<file path="src/rtl/mem_seq_pkg.sv">
// Shared encodings for the load/store/swap memory sequencer: states, op3 classes,
// error codes and ALU operand routes, plus the op3 decode and alignment helpers.
package mem_seq_pkg;

  typedef enum logic [3:0] {
    S_IDLE    = 4'd0,
    S_ADDR    = 4'd1,
    S_RD_REQ  = 4'd2,
    S_RD_CAP  = 4'd3,
    S_TMP_CAP = 4'd4,
    S_WR_DATA = 4'd5,
    S_WR_REQ  = 4'd6,
    S_WB      = 4'd7,
    S_DONE    = 4'd8,
    S_ERR     = 4'd9
  } state_e;

  typedef enum logic [1:0] {
    C_ILLEGAL = 2'd0,
    C_LOAD    = 2'd1,
    C_STORE   = 2'd2,
    C_SWAP    = 2'd3
  } op_class_e;

  localparam logic [1:0] ERR_OK      = 2'b00;
  localparam logic [1:0] ERR_ALIGN   = 2'b01;
  localparam logic [1:0] ERR_OP3     = 2'b10;
  localparam logic [1:0] ERR_TIMEOUT = 2'b11;

  localparam logic [1:0] DSEL_ADDR  = 2'b00;
  localparam logic [1:0] DSEL_STORE = 2'b01;
  localparam logic [1:0] DSEL_MDR   = 2'b10;
  localparam logic [1:0] DSEL_TEMP  = 2'b11;

  localparam logic [5:0] OP_LD   = 6'b000000;
  localparam logic [5:0] OP_LDUB = 6'b000001;
  localparam logic [5:0] OP_LDUH = 6'b000010;
  localparam logic [5:0] OP_LDSB = 6'b001001;
  localparam logic [5:0] OP_LDSH = 6'b001010;
  localparam logic [5:0] OP_ST   = 6'b000100;
  localparam logic [5:0] OP_STB  = 6'b000101;
  localparam logic [5:0] OP_STH  = 6'b000110;
  localparam logic [5:0] OP_SWAP = 6'b001111;

  // LDD/STD are deliberately absent: double-word transfers are not supported.
  function automatic op_class_e op_class(input logic [5:0] op);
    op_class_e c;
    case (op)
      OP_LD, OP_LDUB, OP_LDUH, OP_LDSB, OP_LDSH: c = C_LOAD;
      OP_ST, OP_STB, OP_STH:                     c = C_STORE;
      OP_SWAP:                                   c = C_SWAP;
      default:                                   c = C_ILLEGAL;
    endcase
    return c;
  endfunction

  function automatic logic is_aligned(input logic [5:0] op, input logic [1:0] lo);
    logic ok;
    case (op)
      OP_LD, OP_ST, OP_SWAP:    ok = (lo == 2'b00);
      OP_LDUH, OP_LDSH, OP_STH: ok = ~lo[0];
      default:                  ok = 1'b1;
    endcase
    return ok;
  endfunction

endpackage

</file>
<file path="src/rtl/mfc_watchdog.sv">
// Counts cycles spent waiting on MFC; expired is high during the final allowed wait cycle.
// Cleared while not waiting, so each RAM request starts from a zero count.
module mfc_watchdog #(
  parameter int TIMEOUT_CYCLES = 15,
  parameter int CNT_W          = 4
) (
  input  logic Clk,
  input  logic RESET,
  input  logic clr,
  input  logic en,
  output logic expired
);

  localparam logic [CNT_W-1:0] LAST = CNT_W'(TIMEOUT_CYCLES - 1);

  logic [CNT_W-1:0] cnt_q;

  always_ff @(posedge Clk or negedge RESET) begin
    if (!RESET) begin
      cnt_q <= '0;
    end else if (clr) begin
      cnt_q <= '0;
    end else if (en && (cnt_q != LAST)) begin
      cnt_q <= cnt_q + 1'b1;
    end
  end

  assign expired = en && (cnt_q == LAST);

endmodule

</file>
<file path="src/rtl/mem_access_sequencer.sv">
// Multicycle MAR/MDR/RAM/TEMP/register-file sequencer for format-3 load, store and swap.
// done pulses 1 (illegal) .. 8 (swap) cycles after start; each MFC wait cycle adds one.
module mem_access_sequencer
  import mem_seq_pkg::*;
#(
  parameter int TIMEOUT_CYCLES = 15,
  parameter int CNT_W          = 4
) (
  input  logic       Clk,
  input  logic       RESET,
  input  logic       start,
  input  logic [5:0] op3,
  input  logic [1:0] addr_lo,
  input  logic       MFC,
  output logic       busy,
  output logic       done,
  output logic [1:0] mem_err,
  output logic       MAR_Enable,
  output logic       MDR_Enable,
  output logic       MDR_Mux_select,
  output logic       RAM_enable,
  output logic [5:0] RAM_OpCode,
  output logic       TEMP_Enable,
  output logic       reg_we,
  output logic [1:0] data_sel
);

  state_e     state_q, state_d;
  logic [5:0] op3_q, op3_d;
  logic [1:0] err_q, err_d;

  op_class_e  cls_q;
  logic       aligned;
  logic       in_req;
  logic       wd_expired;

  assign cls_q   = op_class(op3_q);
  assign aligned = is_aligned(op3_q, addr_lo);
  assign in_req  = (state_q == S_RD_REQ) || (state_q == S_WR_REQ);

  mfc_watchdog #(
    .TIMEOUT_CYCLES (TIMEOUT_CYCLES),
    .CNT_W          (CNT_W)
  ) u_watchdog (
    .Clk     (Clk),
    .RESET   (RESET),
    .clr     (!in_req),
    .en      (in_req),
    .expired (wd_expired)
  );

  always_comb begin
    state_d = state_q;
    op3_d   = op3_q;
    err_d   = err_q;
    case (state_q)
      S_IDLE: begin
        if (start) begin
          op3_d = op3;
          if (op_class(op3) == C_ILLEGAL) begin
            state_d = S_ERR;
            err_d   = ERR_OP3;
          end else begin
            state_d = S_ADDR;
          end
        end
      end
      S_ADDR: begin
        if (!aligned) begin
          state_d = S_ERR;
          err_d   = ERR_ALIGN;
        end else if (cls_q == C_STORE) begin
          state_d = S_WR_DATA;
        end else begin
          state_d = S_RD_REQ;
        end
      end
      // MFC takes priority over the watchdog on the same edge.
      S_RD_REQ: begin
        if (MFC) begin
          state_d = S_RD_CAP;
        end else if (wd_expired) begin
          state_d = S_ERR;
          err_d   = ERR_TIMEOUT;
        end
      end
      S_RD_CAP:  state_d = (cls_q == C_SWAP) ? S_TMP_CAP : S_WB;
      S_TMP_CAP: state_d = S_WR_DATA;
      S_WR_DATA: state_d = S_WR_REQ;
      S_WR_REQ: begin
        if (MFC) begin
          state_d = (cls_q == C_SWAP) ? S_WB : S_DONE;
        end else if (wd_expired) begin
          state_d = S_ERR;
          err_d   = ERR_TIMEOUT;
        end
      end
      S_WB:    state_d = S_DONE;
      S_DONE:  state_d = S_IDLE;
      S_ERR:   state_d = S_IDLE;
      default: state_d = S_IDLE;
    endcase
  end

  always_ff @(posedge Clk or negedge RESET) begin
    if (!RESET) begin
      state_q <= S_IDLE;
      op3_q   <= '0;
      err_q   <= ERR_OK;
    end else begin
      state_q <= state_d;
      op3_q   <= op3_d;
      err_q   <= err_d;
    end
  end

  // Outputs follow the state register; only MAR_Enable also looks at the live address.
  always_comb begin
    busy           = (state_q != S_IDLE);
    done           = 1'b0;
    mem_err        = ERR_OK;
    MAR_Enable     = 1'b0;
    MDR_Enable     = 1'b0;
    MDR_Mux_select = 1'b0;
    RAM_enable     = 1'b0;
    RAM_OpCode     = (state_q != S_IDLE) ? op3_q : 6'b0;
    TEMP_Enable    = 1'b0;
    reg_we         = 1'b0;
    data_sel       = DSEL_ADDR;
    case (state_q)
      S_ADDR:    MAR_Enable = aligned;
      S_RD_REQ: begin
        RAM_enable     = 1'b1;
        MDR_Mux_select = 1'b1;
      end
      S_RD_CAP: begin
        MDR_Enable     = 1'b1;
        MDR_Mux_select = 1'b1;
      end
      S_TMP_CAP: begin
        TEMP_Enable = 1'b1;
        data_sel    = DSEL_MDR;
      end
      S_WR_DATA: begin
        MDR_Enable = 1'b1;
        data_sel   = DSEL_STORE;
      end
      S_WR_REQ:  RAM_enable = 1'b1;
      S_WB: begin
        reg_we   = 1'b1;
        data_sel = (cls_q == C_SWAP) ? DSEL_TEMP : DSEL_MDR;
      end
      S_DONE:    done = 1'b1;
      S_ERR: begin
        done    = 1'b1;
        mem_err = err_q;
      end
      default: ;
    endcase
  end

endmodule

</file>
<file path="config.mk">
export PLATFORM = asap7
export DESIGN_NAME = mem_access_sequencer
export DESIGN_NICKNAME = d
export VERILOG_FILES = /design/src/rtl/mem_seq_pkg.sv /design/src/rtl/mfc_watchdog.sv /design/src/rtl/mem_access_sequencer.sv
export SDC_FILE = /design/constraint.sdc
export NUM_CORES = 1
export LEC_CHECK = 0
export ABC_AREA = 1
export BUFFER_PORTS_ARGS = -buffer_cell BUFx2_ASAP7_75t_R
export CORE_UTILIZATION = 50
export CORNER = BC
export DETAILED_ROUTE_END_ITERATION = 12
export MAX_ROUTING_LAYER = M5
export PLACE_DENSITY_LB_ADDON = 0.12
export SLEW_MARGIN = 20
export SYNTH_ARGS = -nofsm -noshare
export SYNTH_HDL_FRONTEND = slang
export SYNTH_SLANG_ARGS = --single-unit
export TNS_END_PERCENT = 20
</file>
<file path="constraint.sdc">
# times in ps, capacitances in fF
create_clock -name Clk -period 190 [get_ports Clk]
set_clock_uncertainty 15 [all_clocks]
set_input_delay 19 -clock Clk [delete_from_list [all_inputs] [get_ports Clk]]
set_output_delay 19 -clock Clk [all_outputs]
set_load 5 [all_outputs]
</file>
==> impl_metrics.toml, run 1 <==
[worst_setup_path]
critPathBufInv = 3
path_delay_family = "flip-flops"
cpMaxStageDelayCell = "DFFASRHQNx1"
crit_path_cell_trace = "BUFx3, NOR2x2, NAND2x1, AOI21x1, NOR2x2, OAI21x1, INVx4, BUFx6f"
cp-start-kind = "register"
worstSetupPathDepth = 8
worst_setup_path_end_kind = "primary output"
crit_arrival_ps = 182
cp.required_ps = 156
crit_type = "register to primary output"
critPathMaxStageDelay_ps = 47
cp_common_cell = "NOR2x2"
ff2ff_path_depth = 11
cp_max_fo = 2

[cts]
cts.sinks = 16
cts_tree = "built"
clk_latency_ps = 33
cts_root_buf = "BUFx2"
cts_buffer_depth = 2
cts_htree_levels = 1
cts_inserted_buffers = 3
path_clk_slew_ps = 22

[timing]
rsz0062_at_grt = "yes"
fin_ws_ps = -25.61
worst_slew_pin_slew_ps = 51.44
max_slew_margin_pct = 83.93
max_freq_ghz = 4.638
finalCritPeriodShare_pct = 113.5
period_minus_slack_ps = 215.6
final_max_slew_viol_count = 0
finalSetupViolCount = 28
final-hold-violation-count = 0

[route]
firstDrtPassIters = 2
routed.top_layer = "M5"
drc = 0
drtIter0Drc = 18
wl_m2_um = 151
ant_nets = 0
viasPerCell = 5.612
m4_length_um = 21
wl_per_cell_um = 1.448
vias = 1678
routed_wl_um = 433
dr_wl_m3_um = 248

[floorplan]
initial_core_util_pct = 53.03
row_count = 22
die_y_um = 8.227
ioPinCount = 30
die-area_um2 = 67.68
die_w_um = 8.227
core_area_um2 = 36.57

[grt]
first_global_vias = 1679
grt_usage_pct = 10.74
grt_max_degree = 17
grt_pass1_wl_um = 715
overflow = 0

[placed_design]
io_buffers = 29
hpwl_um = 307.2
gp_congestion = 0.5794
pre_cts_ws_ps = -1.222

[run_status]
violations = "setup timing"
status = "finished with violations"

[synth]
async_reset_ff_share_pct = 100.0
yosys_warnings = 1
syn_area_per_cell_um2 = 0.1259
syn-instance-count = 154
synth_seq_cells = 16
seq_area_frac_synth_pct = 31.28
synth.cell_area_um2 = 19.39
synth_ff_type = "DFFASRHQNx1"
synth_cell_types = 29

[pwr]
p_per_area_nw_per_um2 = 47790
p_leak_nw = 18.90
irDropWorstVdd_mv = 15.75

[finish]
register_area_um2 = 6.065
layout.nets = 268
final_util_pct = 81.98
diodes = 0
final.fill_count = 156
multi_input_area_um2 = 11.88
drive_above_1_share_pct = 54.12
area_growth_pct = 54.59

[min_path]
hp-class = "primary input to register"
holdPathStages = 4

[run]
cap_violations = 0
## cells in the mapped netlist (2+ instances only)
| cell type | count | area, um^2 |
|---|---|---|
| DFFASRHQNx1 | 16 | 6.065 |
| NAND3x1 | 5 | 0.8019 |
| AND4x2 | 2 | 0.2333 |
| INVx4 | 2 | 0.1750 |
| NOR2x2 | 4 | 0.5832 |
| OA211x2 | 3 | 0.3499 |
| NAND2x1 | 8 | 0.6998 |
| INVx1 | 19 | 0.8311 |
| OAI21x1 | 9 | 1.050 |
| BUFx6f | 6 | 0.8748 |
| OA21x2 | 6 | 0.6124 |
| AND2x2 | 4 | 0.3499 |
| AND2x4 | 2 | 0.2916 |
| AOI21x1 | 6 | 0.6998 |
| AND3x1 | 13 | 1.137 |
| NOR2x1 | 26 | 2.274 |
| AO21x1 | 9 | 0.7873 |
| OR2x2 | 2 | 0.1750 |
| NAND2x2 | 2 | 0.2916 |
## area by class of cell
type                            count  share of cell area, %
Inverter                           23                  4.134
Timing Repair Buffer               89                  28.06
Tie cell                           16                  2.335
Sequential cell                    16                  20.23
Clock buffer                        4                  1.313
Tap cell                           44                  4.280
Multi-Input combinational cell    107                  39.64
## flip-flops by register name, indices dropped and copies added (netlist names)
register and cells:
err_q 2, op3_q 6, state_q 4, u_watchdog.cnt_q 4
## cell families after synthesis
family                 synth area share (%)
AO/OA/AOI/OAI                         19.55
flip-flops                            31.28
buffers and inverters                 10.98
other                                0.2256
AND/OR/NAND/NOR                       37.97
## stage by stage
step                cells  area, um^2  TNS, ps  hold WS, ps  power (mW)
floorplan             169       20.06   -9.720       -12.90      0.9062
global placement      255       24.36        0        10.84       1.068
detailed placement    255       24.36   -1.611        10.78       1.075
CTS                   294       29.12   -220.7        4.302       1.380
global route          299       29.98   -422.1        5.581       1.472
finish                299       29.98   -305.7        5.295       1.433
## power breakdown
group / switching [mW] / internal, mW / leakage [nW] / total (mW)
logic: 0.554 / 0.557 / 16.8 / 1.11
registers: 0.0458 / 0.187 / 1.78 / 0.233
clock network: 0.0429 / 0.0450 / 0.283 / 0.0879
total: 0.643 / 0.790 / 18.9 / 1.43
## timing repair
item / 4_1_cts / 5_1_grt
gates resized for setup: 51 / 12
setup buffers: 17 / 5
endpoints found under the hold margin: 24 / 0
hold buffers: 18 / 0
endpoints found under the setup margin: 23 / 30
pin swaps: 15 / 10
## worst register-to-register path: stages, from the launching register on
cell	delay, ps
DFFASRHQNx1	47
BUFx3	18
NOR2x2	11
NOR2x2	11
AND2x4	17
NOR2x2	8
OAI21x1	12
BUFx3	17
BUFx6f	12
NOR2x2	7
NOR2x1	9
AOI21x1	10
## layer usage
metal,GRT usage [%],up-vias
M3,20.18,74
M2,15.37,902
M6,-,0
M5,2.126,0
M1,-,685
M7,-,-
M4,1.658,17
## placed cells by master (no fill, tap or decap), drive strengths merged
cell type  instances
NAND3              5
OR4                2
AND4               3
OAI21              9
DFFASRHQN         16
AO21               9
OAI22              1
NOR2              30
OA21               6
AND2               6
INV               23
OA211              3
AOI21              6
AOI22              1
OR2                2
BUF               93
NAND2             10
AND3              14
TIEHI             16
## path summary, 6_finish.rpt
kind                          start                   to  slack, ps
min                             MFC           state_q[3]          5
min reg2reg                err_q[1]             err_q[1]         30
max reg2reg                op3_q[2]           state_q[0]        -19
min in group asynchronous     RESET  u_watchdog.cnt_q[2]          8
max in group asynchronous     RESET  u_watchdog.cnt_q[3]        140
max                        op3_q[2]           MAR_Enable        -26
Note: power is estimated with default switching activity, not from simulation.
==> run 2, diff against run 1 <==
--- a/config.mk
+++ b/config.mk
@@ -11,9 +11,12 @@
 export CORNER = BC
 export DETAILED_ROUTE_END_ITERATION = 12
 export MAX_ROUTING_LAYER = M5
-export PLACE_DENSITY_LB_ADDON = 0.12
+export PLACE_DENSITY = 0.76
+export SETUP_SLACK_MARGIN = 5.0
 export SLEW_MARGIN = 20
 export SYNTH_ARGS = -nofsm -noshare
 export SYNTH_HDL_FRONTEND = slang
+export SYNTH_HIERARCHICAL = 1
+export SYNTH_MINIMUM_KEEP_SIZE = 0
 export SYNTH_SLANG_ARGS = --single-unit
 export TNS_END_PERCENT = 20
==> run 2 against run 1 <==
Effect of this change:
- the flow still finishes with violations (setup timing)
- largest cell class unchanged
- synthesized area up 14%
- worst hold slack better by 0.98 ps
- non-clock buffer count up 6
- register-to-register slack worse by 12 ps
- clock power down 0.5%
==> impl_metrics.toml, run 2 <==
[cts]
cts.sinks = 16
cts_root_buf = "BUFx2"
cts_buffer_depth = 2
cts_inserted_buffers = 3
cts_tree = "built"
clk_latency_ps = 33
path_clk_slew_ps = 22
cts_htree_levels = 1

[timing]
final_max_slew_viol_count = 0
period_minus_slack_ps = 220.5
setup_tns_ps = -420.3
finalCritPeriodShare_pct = 116.1
max_slew_margin_pct = 82.30
worst_slew_pin_slew_ps = 56.62
final-hold-violation-count = 0
finalSetupViolCount = 24
max_freq_ghz = 4.535
rsz0062_at_grt = "yes"
fin_ws_ps = -30.52

[worst_setup_path]
cp.required_ps = 195
cpMaxStageDelayCell = "DFFASRHQNx1"
worst_setup_path_end_kind = "register"
crit_arrival_ps = 226
cp_max_fo = 3
critPathMaxStageDelay_ps = 45
cp-start-kind = "register"
crit_path_cell_trace = "BUFx3, NOR2x2, NAND2x2, INVx4, AND4x2, INVx2, NOR2x2, INVx2, OAI21x1, OAI21x1, NOR2x1, NAND2x1, NAND2x2"
crit_type = "register to register"
ff2ff_path_depth = 13

[pwr]
p_leak_nw = 21.99
irDropWorstVdd_mv = 9.294
p_per_area_nw_per_um2 = 42620

[floorplan]
die_w_um = 8.661
initial_core_util_pct = 51.98
core_area_um2 = 42.69
die-area_um2 = 75.01
ioPinCount = 30
row_count = 24
die_y_um = 8.661

[synth]
async_reset_ff_share_pct = 100.0
synth_common_cells = "NAND2x1, NOR2x1, INVx1"
syn_area_per_cell_um2 = 0.1174
yosys_warnings = 33
synth_ff_type = "DFFASRHQNx1"
syn-instance-count = 189
synth.largest_area_cell = "DFFASRHQNx1"
synth_most_common_cell = "NAND2x1"
synth_seq_cells = 16
synth_cell_types = 28
seq_area_frac_synth_pct = 27.33
synthTopCellsByArea = "DFFASRHQNx1, NAND2x1, NOR2x1"
synth.cell_area_um2 = 22.19
netlist.area_leader.share_pct = 27.33

[route]
wl_per_cell_um = 1.340
routed_wl_um = 465
dr_wl_m3_um = 256
routed.top_layer = "M5"
viasPerCell = 5.452
drtIter0Drc = 24
m4_length_um = 31
wl_m2_um = 166
ant_nets = 0
vias = 1892
drc = 0
firstDrtPassIters = 2

[finish]
diodes = 0
final.fill_count = 211
reg_top3 = "op3_q x6, state_q x4, u_watchdog/cnt_q x4"
layout.nets = 312
final_common_cell = "BUFx3"
drive_above_1_share_pct = 50.17
final_util_pct = 78.55
area_growth_pct = 51.12
layout_common_cells = "BUFx3, NAND2x1, BUFx2"
largest_reg_flops = 6
top_register = "op3_q"

[grt]
grt_max_degree = 17
first_global_vias = 1880
grt_pass1_wl_um = 808
grt_usage_pct = 10.70
overflow = 0

[placed_design]
io_buffers = 29
hpwl_um = 337.3
gp_congestion = 0.5738

[run]
cap_violations = 0

[run_status]
status = "finished with violations"
violations = "setup timing"

[min_path]
hp-class = "primary input to register"
holdPathStages = 5
## run 2: cell types whose count changed after synthesis, sizes merged, moves of 2 or more
cell	before	now
INV	23	32
NAND2	10	37
OAI21	9	14
BUF	7	3
OA211	3	0
OR2	2	0
AND4	3	5
NOR3	0	2
NOR2	30	27
AND2	6	14
NAND3	5	0
OA21	6	2
AND3	14	10
AOI21	6	13
## run 2: cell type report
| class | instances | area [um^2] | share of cell area, % |
|---|---|---|---|
| clock buffers | 4 | 0.3937 | 1.174 |
| tie cells | 16 | 0.6998 | 2.087 |
| flip-flops and latches | 16 | 6.065 | 18.09 |
| multi-input cells | 136 | 14.55 | 43.39 |
| inverters | 32 | 1.764 | 5.261 |
| well taps | 48 | 1.400 | 4.174 |
| repair buffers | 95 | 8.661 | 25.83 |
## run 2: cell families after synthesis
logic type | share of synthesized area (%)
AND/OR/NAND/NOR | 42.64
AO/OA/AOI/OAI | 20.24
buffers and inverters | 9.396
flip-flops | 27.33
other | 0.3942
## run 2: worst paths after layout
path | from | endpoint | slack, ps
min | MFC | state_q[0] | 6
max | state_q[1] | err_q[1] | -31
max in group asynchronous | RESET | state_q[3] | 137
max reg2reg | state_q[1] | err_q[1] | -31
min reg2reg | err_q[0] | err_q[0] | 26
min in group asynchronous | RESET | op3_q[0] | 9
## run 2: timing repair
item,4_1_cts,5_1_grt
gates resized for setup,43,0
setup buffers,14,4
hold endpoints to repair,23,0
setup endpoints to repair,30,30
pin swaps,18,10
hold buffers,13,0
## run 2: critical path, delay by kind of cell, from the launching register on
kind	cells	cell delay, ps
buf+inv	4	38
simple gates	7	87
flops	1	45
compound gates	2	20
## run 2: where the power goes
part | switching (mW) | internal, mW | leakage, nW
Combinational | 0.587 | 0.538 | 19.9
Clock | 0.0425 | 0.0450 | 0.283
Sequential | 0.0399 | 0.177 | 1.79
Total | 0.669 | 0.760 | 22.0
## run 2: stage by stage
step | cell area, um^2 | cells | setup slack, ps | power, mW | hold WS [ps]
2_1_floorplan | 22.92 | 203 | -61.98 | 0.8961 | -12.90
3_3_place_gp | 29.20 | 312 | -25.34 | 1.135 | 10.36
3_5_place_dp | 29.20 | 312 | -28.03 | 1.141 | 10.43
4_1_cts | 33.18 | 343 | -29.74 | 1.412 | 5.079
5_1_grt | 33.53 | 347 | -36.30 | 1.478 | 5.415
6_report | 33.53 | 347 | -30.52 | 1.429 | 6.275
## run 2: routing by layer
| metal | global-route usage, % | vias to the layer above |
|---|---|---|
| M2 | 16.72 | 999 |
| M4 | 1.796 | 15 |
| M3 | 18.72 | 79 |
| M5 | 2.109 | 0 |
| M1 | - | 799 |
| M7 | - | - |
| M6 | - | 0 |
==> run 3, diff against run 2 <==
--- a/config.mk
+++ b/config.mk
@@ -9,7 +9,9 @@
 export BUFFER_PORTS_ARGS = -buffer_cell BUFx2_ASAP7_75t_R
 export CORE_UTILIZATION = 50
 export CORNER = BC
+export CTS_CLUSTER_SIZE = 16
 export DETAILED_ROUTE_END_ITERATION = 12
+export GPL_ROUTABILITY_DRIVEN = 0
 export MAX_ROUTING_LAYER = M5
 export PLACE_DENSITY = 0.76
 export SETUP_SLACK_MARGIN = 5.0
==> constraint.sdc (replaced) <==
# times in ps, capacitances in fF
create_clock -name Clk -period 190 [get_ports Clk]
set_clock_uncertainty 15 [all_clocks]
set_input_delay 38 -clock Clk [delete_from_list [all_inputs] [get_ports Clk]]
set_output_delay 38 -clock Clk [all_outputs]
set_load 5 [all_outputs]
==> run 3 against run 2 <==
Effect of this change:
- the run still ends with setup timing unresolved
- sequential share of layout area grew 0.59 points
- register-to-register slack lost 5 ps
- critical path depth shrank 7
- die area is the same
- combinational power is essentially flat
- flip-flop and latch count is the same
- critical path type is now register to primary output
- critical endpoint is now MAR_Enable
- highest routed layer unchanged
==> impl_metrics.toml, run 3 (same netlist as run 2, synthesis figures left out) <==
[floorplan]
initial_core_util_pct = 51.98
die_y_um = 8.661
row_count = 24
die-area_um2 = 75.01
core_area_um2 = 42.69
die_w_um = 8.661
ioPinCount = 30

[cts]
cts.sinks = 16
cts_htree_levels = 1
cts_root_buf = "BUFx2"
cts_tree = "built"
path_clk_slew_ps = 21
cts_buffer_depth = 2
cts_inserted_buffers = 3
clk_latency_ps = 33

[worst_setup_path]
cp-start-kind = "register"
rrSetupSlack_ps = -35
crit-reg2reg-launch = "state_q[1]"
crit_type = "register to primary output"
ff2ff_path_depth = 10
crit_arrival_ps = 176
cp.required_ps = 137
r2r_end = "err_q[1]"
worst_setup_path_end_kind = "primary output"
cp_max_fo = 4

[route]
ant_nets = 0
vias = 1807
m4_length_um = 32
drtIter0Drc = 15
viasPerCell = 5.459
wl_per_cell_um = 1.332
firstDrtPassIters = 3
wl_m2_um = 163
dr_wl_m3_um = 231
drc = 0
routed_wl_um = 441

[min_path]
holdPathEnd = "op3_q[5]"
hp-class = "primary input to register"
holdPathStages = 2
hold_path_startpoint = "op3[5]"

[timing]
setup_tns_ps = -723.9
period_minus_slack_ps = 229.3
fin_ws_ps = -39.26
finalSetupViolCount = 30
max_freq_ghz = 4.362
finalCritPeriodShare_pct = 120.7
rsz0062_at_grt = "yes"
hold_ws_ps = 4.018
final_max_slew_viol_count = 0
final-hold-violation-count = 0
max_slew_margin_pct = 83.17
worst_slew_pin_slew_ps = 53.84

[run_status]
violations = "setup timing"
status = "finished with violations"

[grt]
grt_max_degree = 17
grt_usage_pct = 9.990
first_global_vias = 1773
overflow = 0
grt_pass1_wl_um = 750

[run]
cap_violations = 0

[finish]
diodes = 0
multi_input_area_um2 = 14.86
layout_common_cells = "BUFx3, NAND2x1, NOR2x1"
reg_top3 = "op3_q x6, state_q x4, u_watchdog/cnt_q x4"
area_growth_pct = 46.32
register_area_um2 = 6.065
final.fill_count = 235
largest_reg_flops = 6
final_common_cell = "BUFx3"
design_area_um2 = 32.47
drive_above_1_share_pct = 49.47
stdcell_count = 331
top_register = "op3_q"
layout.nets = 297
final_util_pct = 76.06

[pwr]
p_per_area_nw_per_um2 = 43370
irDropWorstVdd_mv = 7.821
p_total_mw = 1.408
p_leak_nw = 21.11

[placed_design]
io_buffers = 29
hpwl_um = 345
numPlacedInstances = 315
pre_cts_ws_ps = -25.38
placed_cell_area_um2 = 29.47
## run 3: changes by cell type in the layout (fill, tap and decap cells not counted), sizes merged
cell,previous run,this run
BUF,99,83
## run 3: final cells by class
cell class	instances	share of cell area, %
Inverter	32	5.523
Multi-Input combinational cell	136	45.76
Timing Repair Buffer	80	22.90
Sequential cell	16	18.68
Tie cell	16	2.155
Tap cell	48	4.311
Clock buffer	3	0.6736
## run 3: routing by layer
metal	up-vias	track usage, %	part of all wire, %
M1	768	-	-
M2	953	17.00	37
M3	71	16.06	52
M4	15	1.415	7.3
M5	0	2.566	3.2
M6	0	-	0
M7	-	-	0
## run 3: worst max-delay path by stage
| stage | start | endpoint | slack, ps | cells after the start |
|---|---|---|---|---|
| after floorplan | state_q[0] | err_q[1] | -62 | 14 |
| after global routing | op3_q[0] | MAR_Enable | -47 | 6 |
| final | op3_q[0] | MAR_Enable | -39 | 6 |
| after CTS | op3_q[0] | MAR_Enable | -37 | 6 |
| after detailed placement | state_q[0] | err_q[1] | -25 | 13 |
| after global placement | state_q[0] | err_q[1] | -23 | 13 |
## run 3: power by group
group	internal, mW	leakage (nW)	switching, mW
registers	0.177	1.79	0.0412
clock network	0.0216	0.130	0.0410
logic	0.536	19.2	0.591
## run 3: worst max-delay path, cell delays in order (launching register included)
cell	delay (ps)
DFFASRHQNx1	54
NOR2x1	21
AND2x2	20
OAI21x1	9
NAND2x1	9
AOI21x1	11
BUFx3	19
## run 3: repair_timing
item | CTS | global route
gates resized for setup | 42 | 12
setup buffers | 9 | 3
hold endpoints to repair | 16 | 0
hold buffers | 1 | 0
gates cloned | 0 | 0
pin swaps | 17 | 11
setup endpoints to repair | 30 | 30
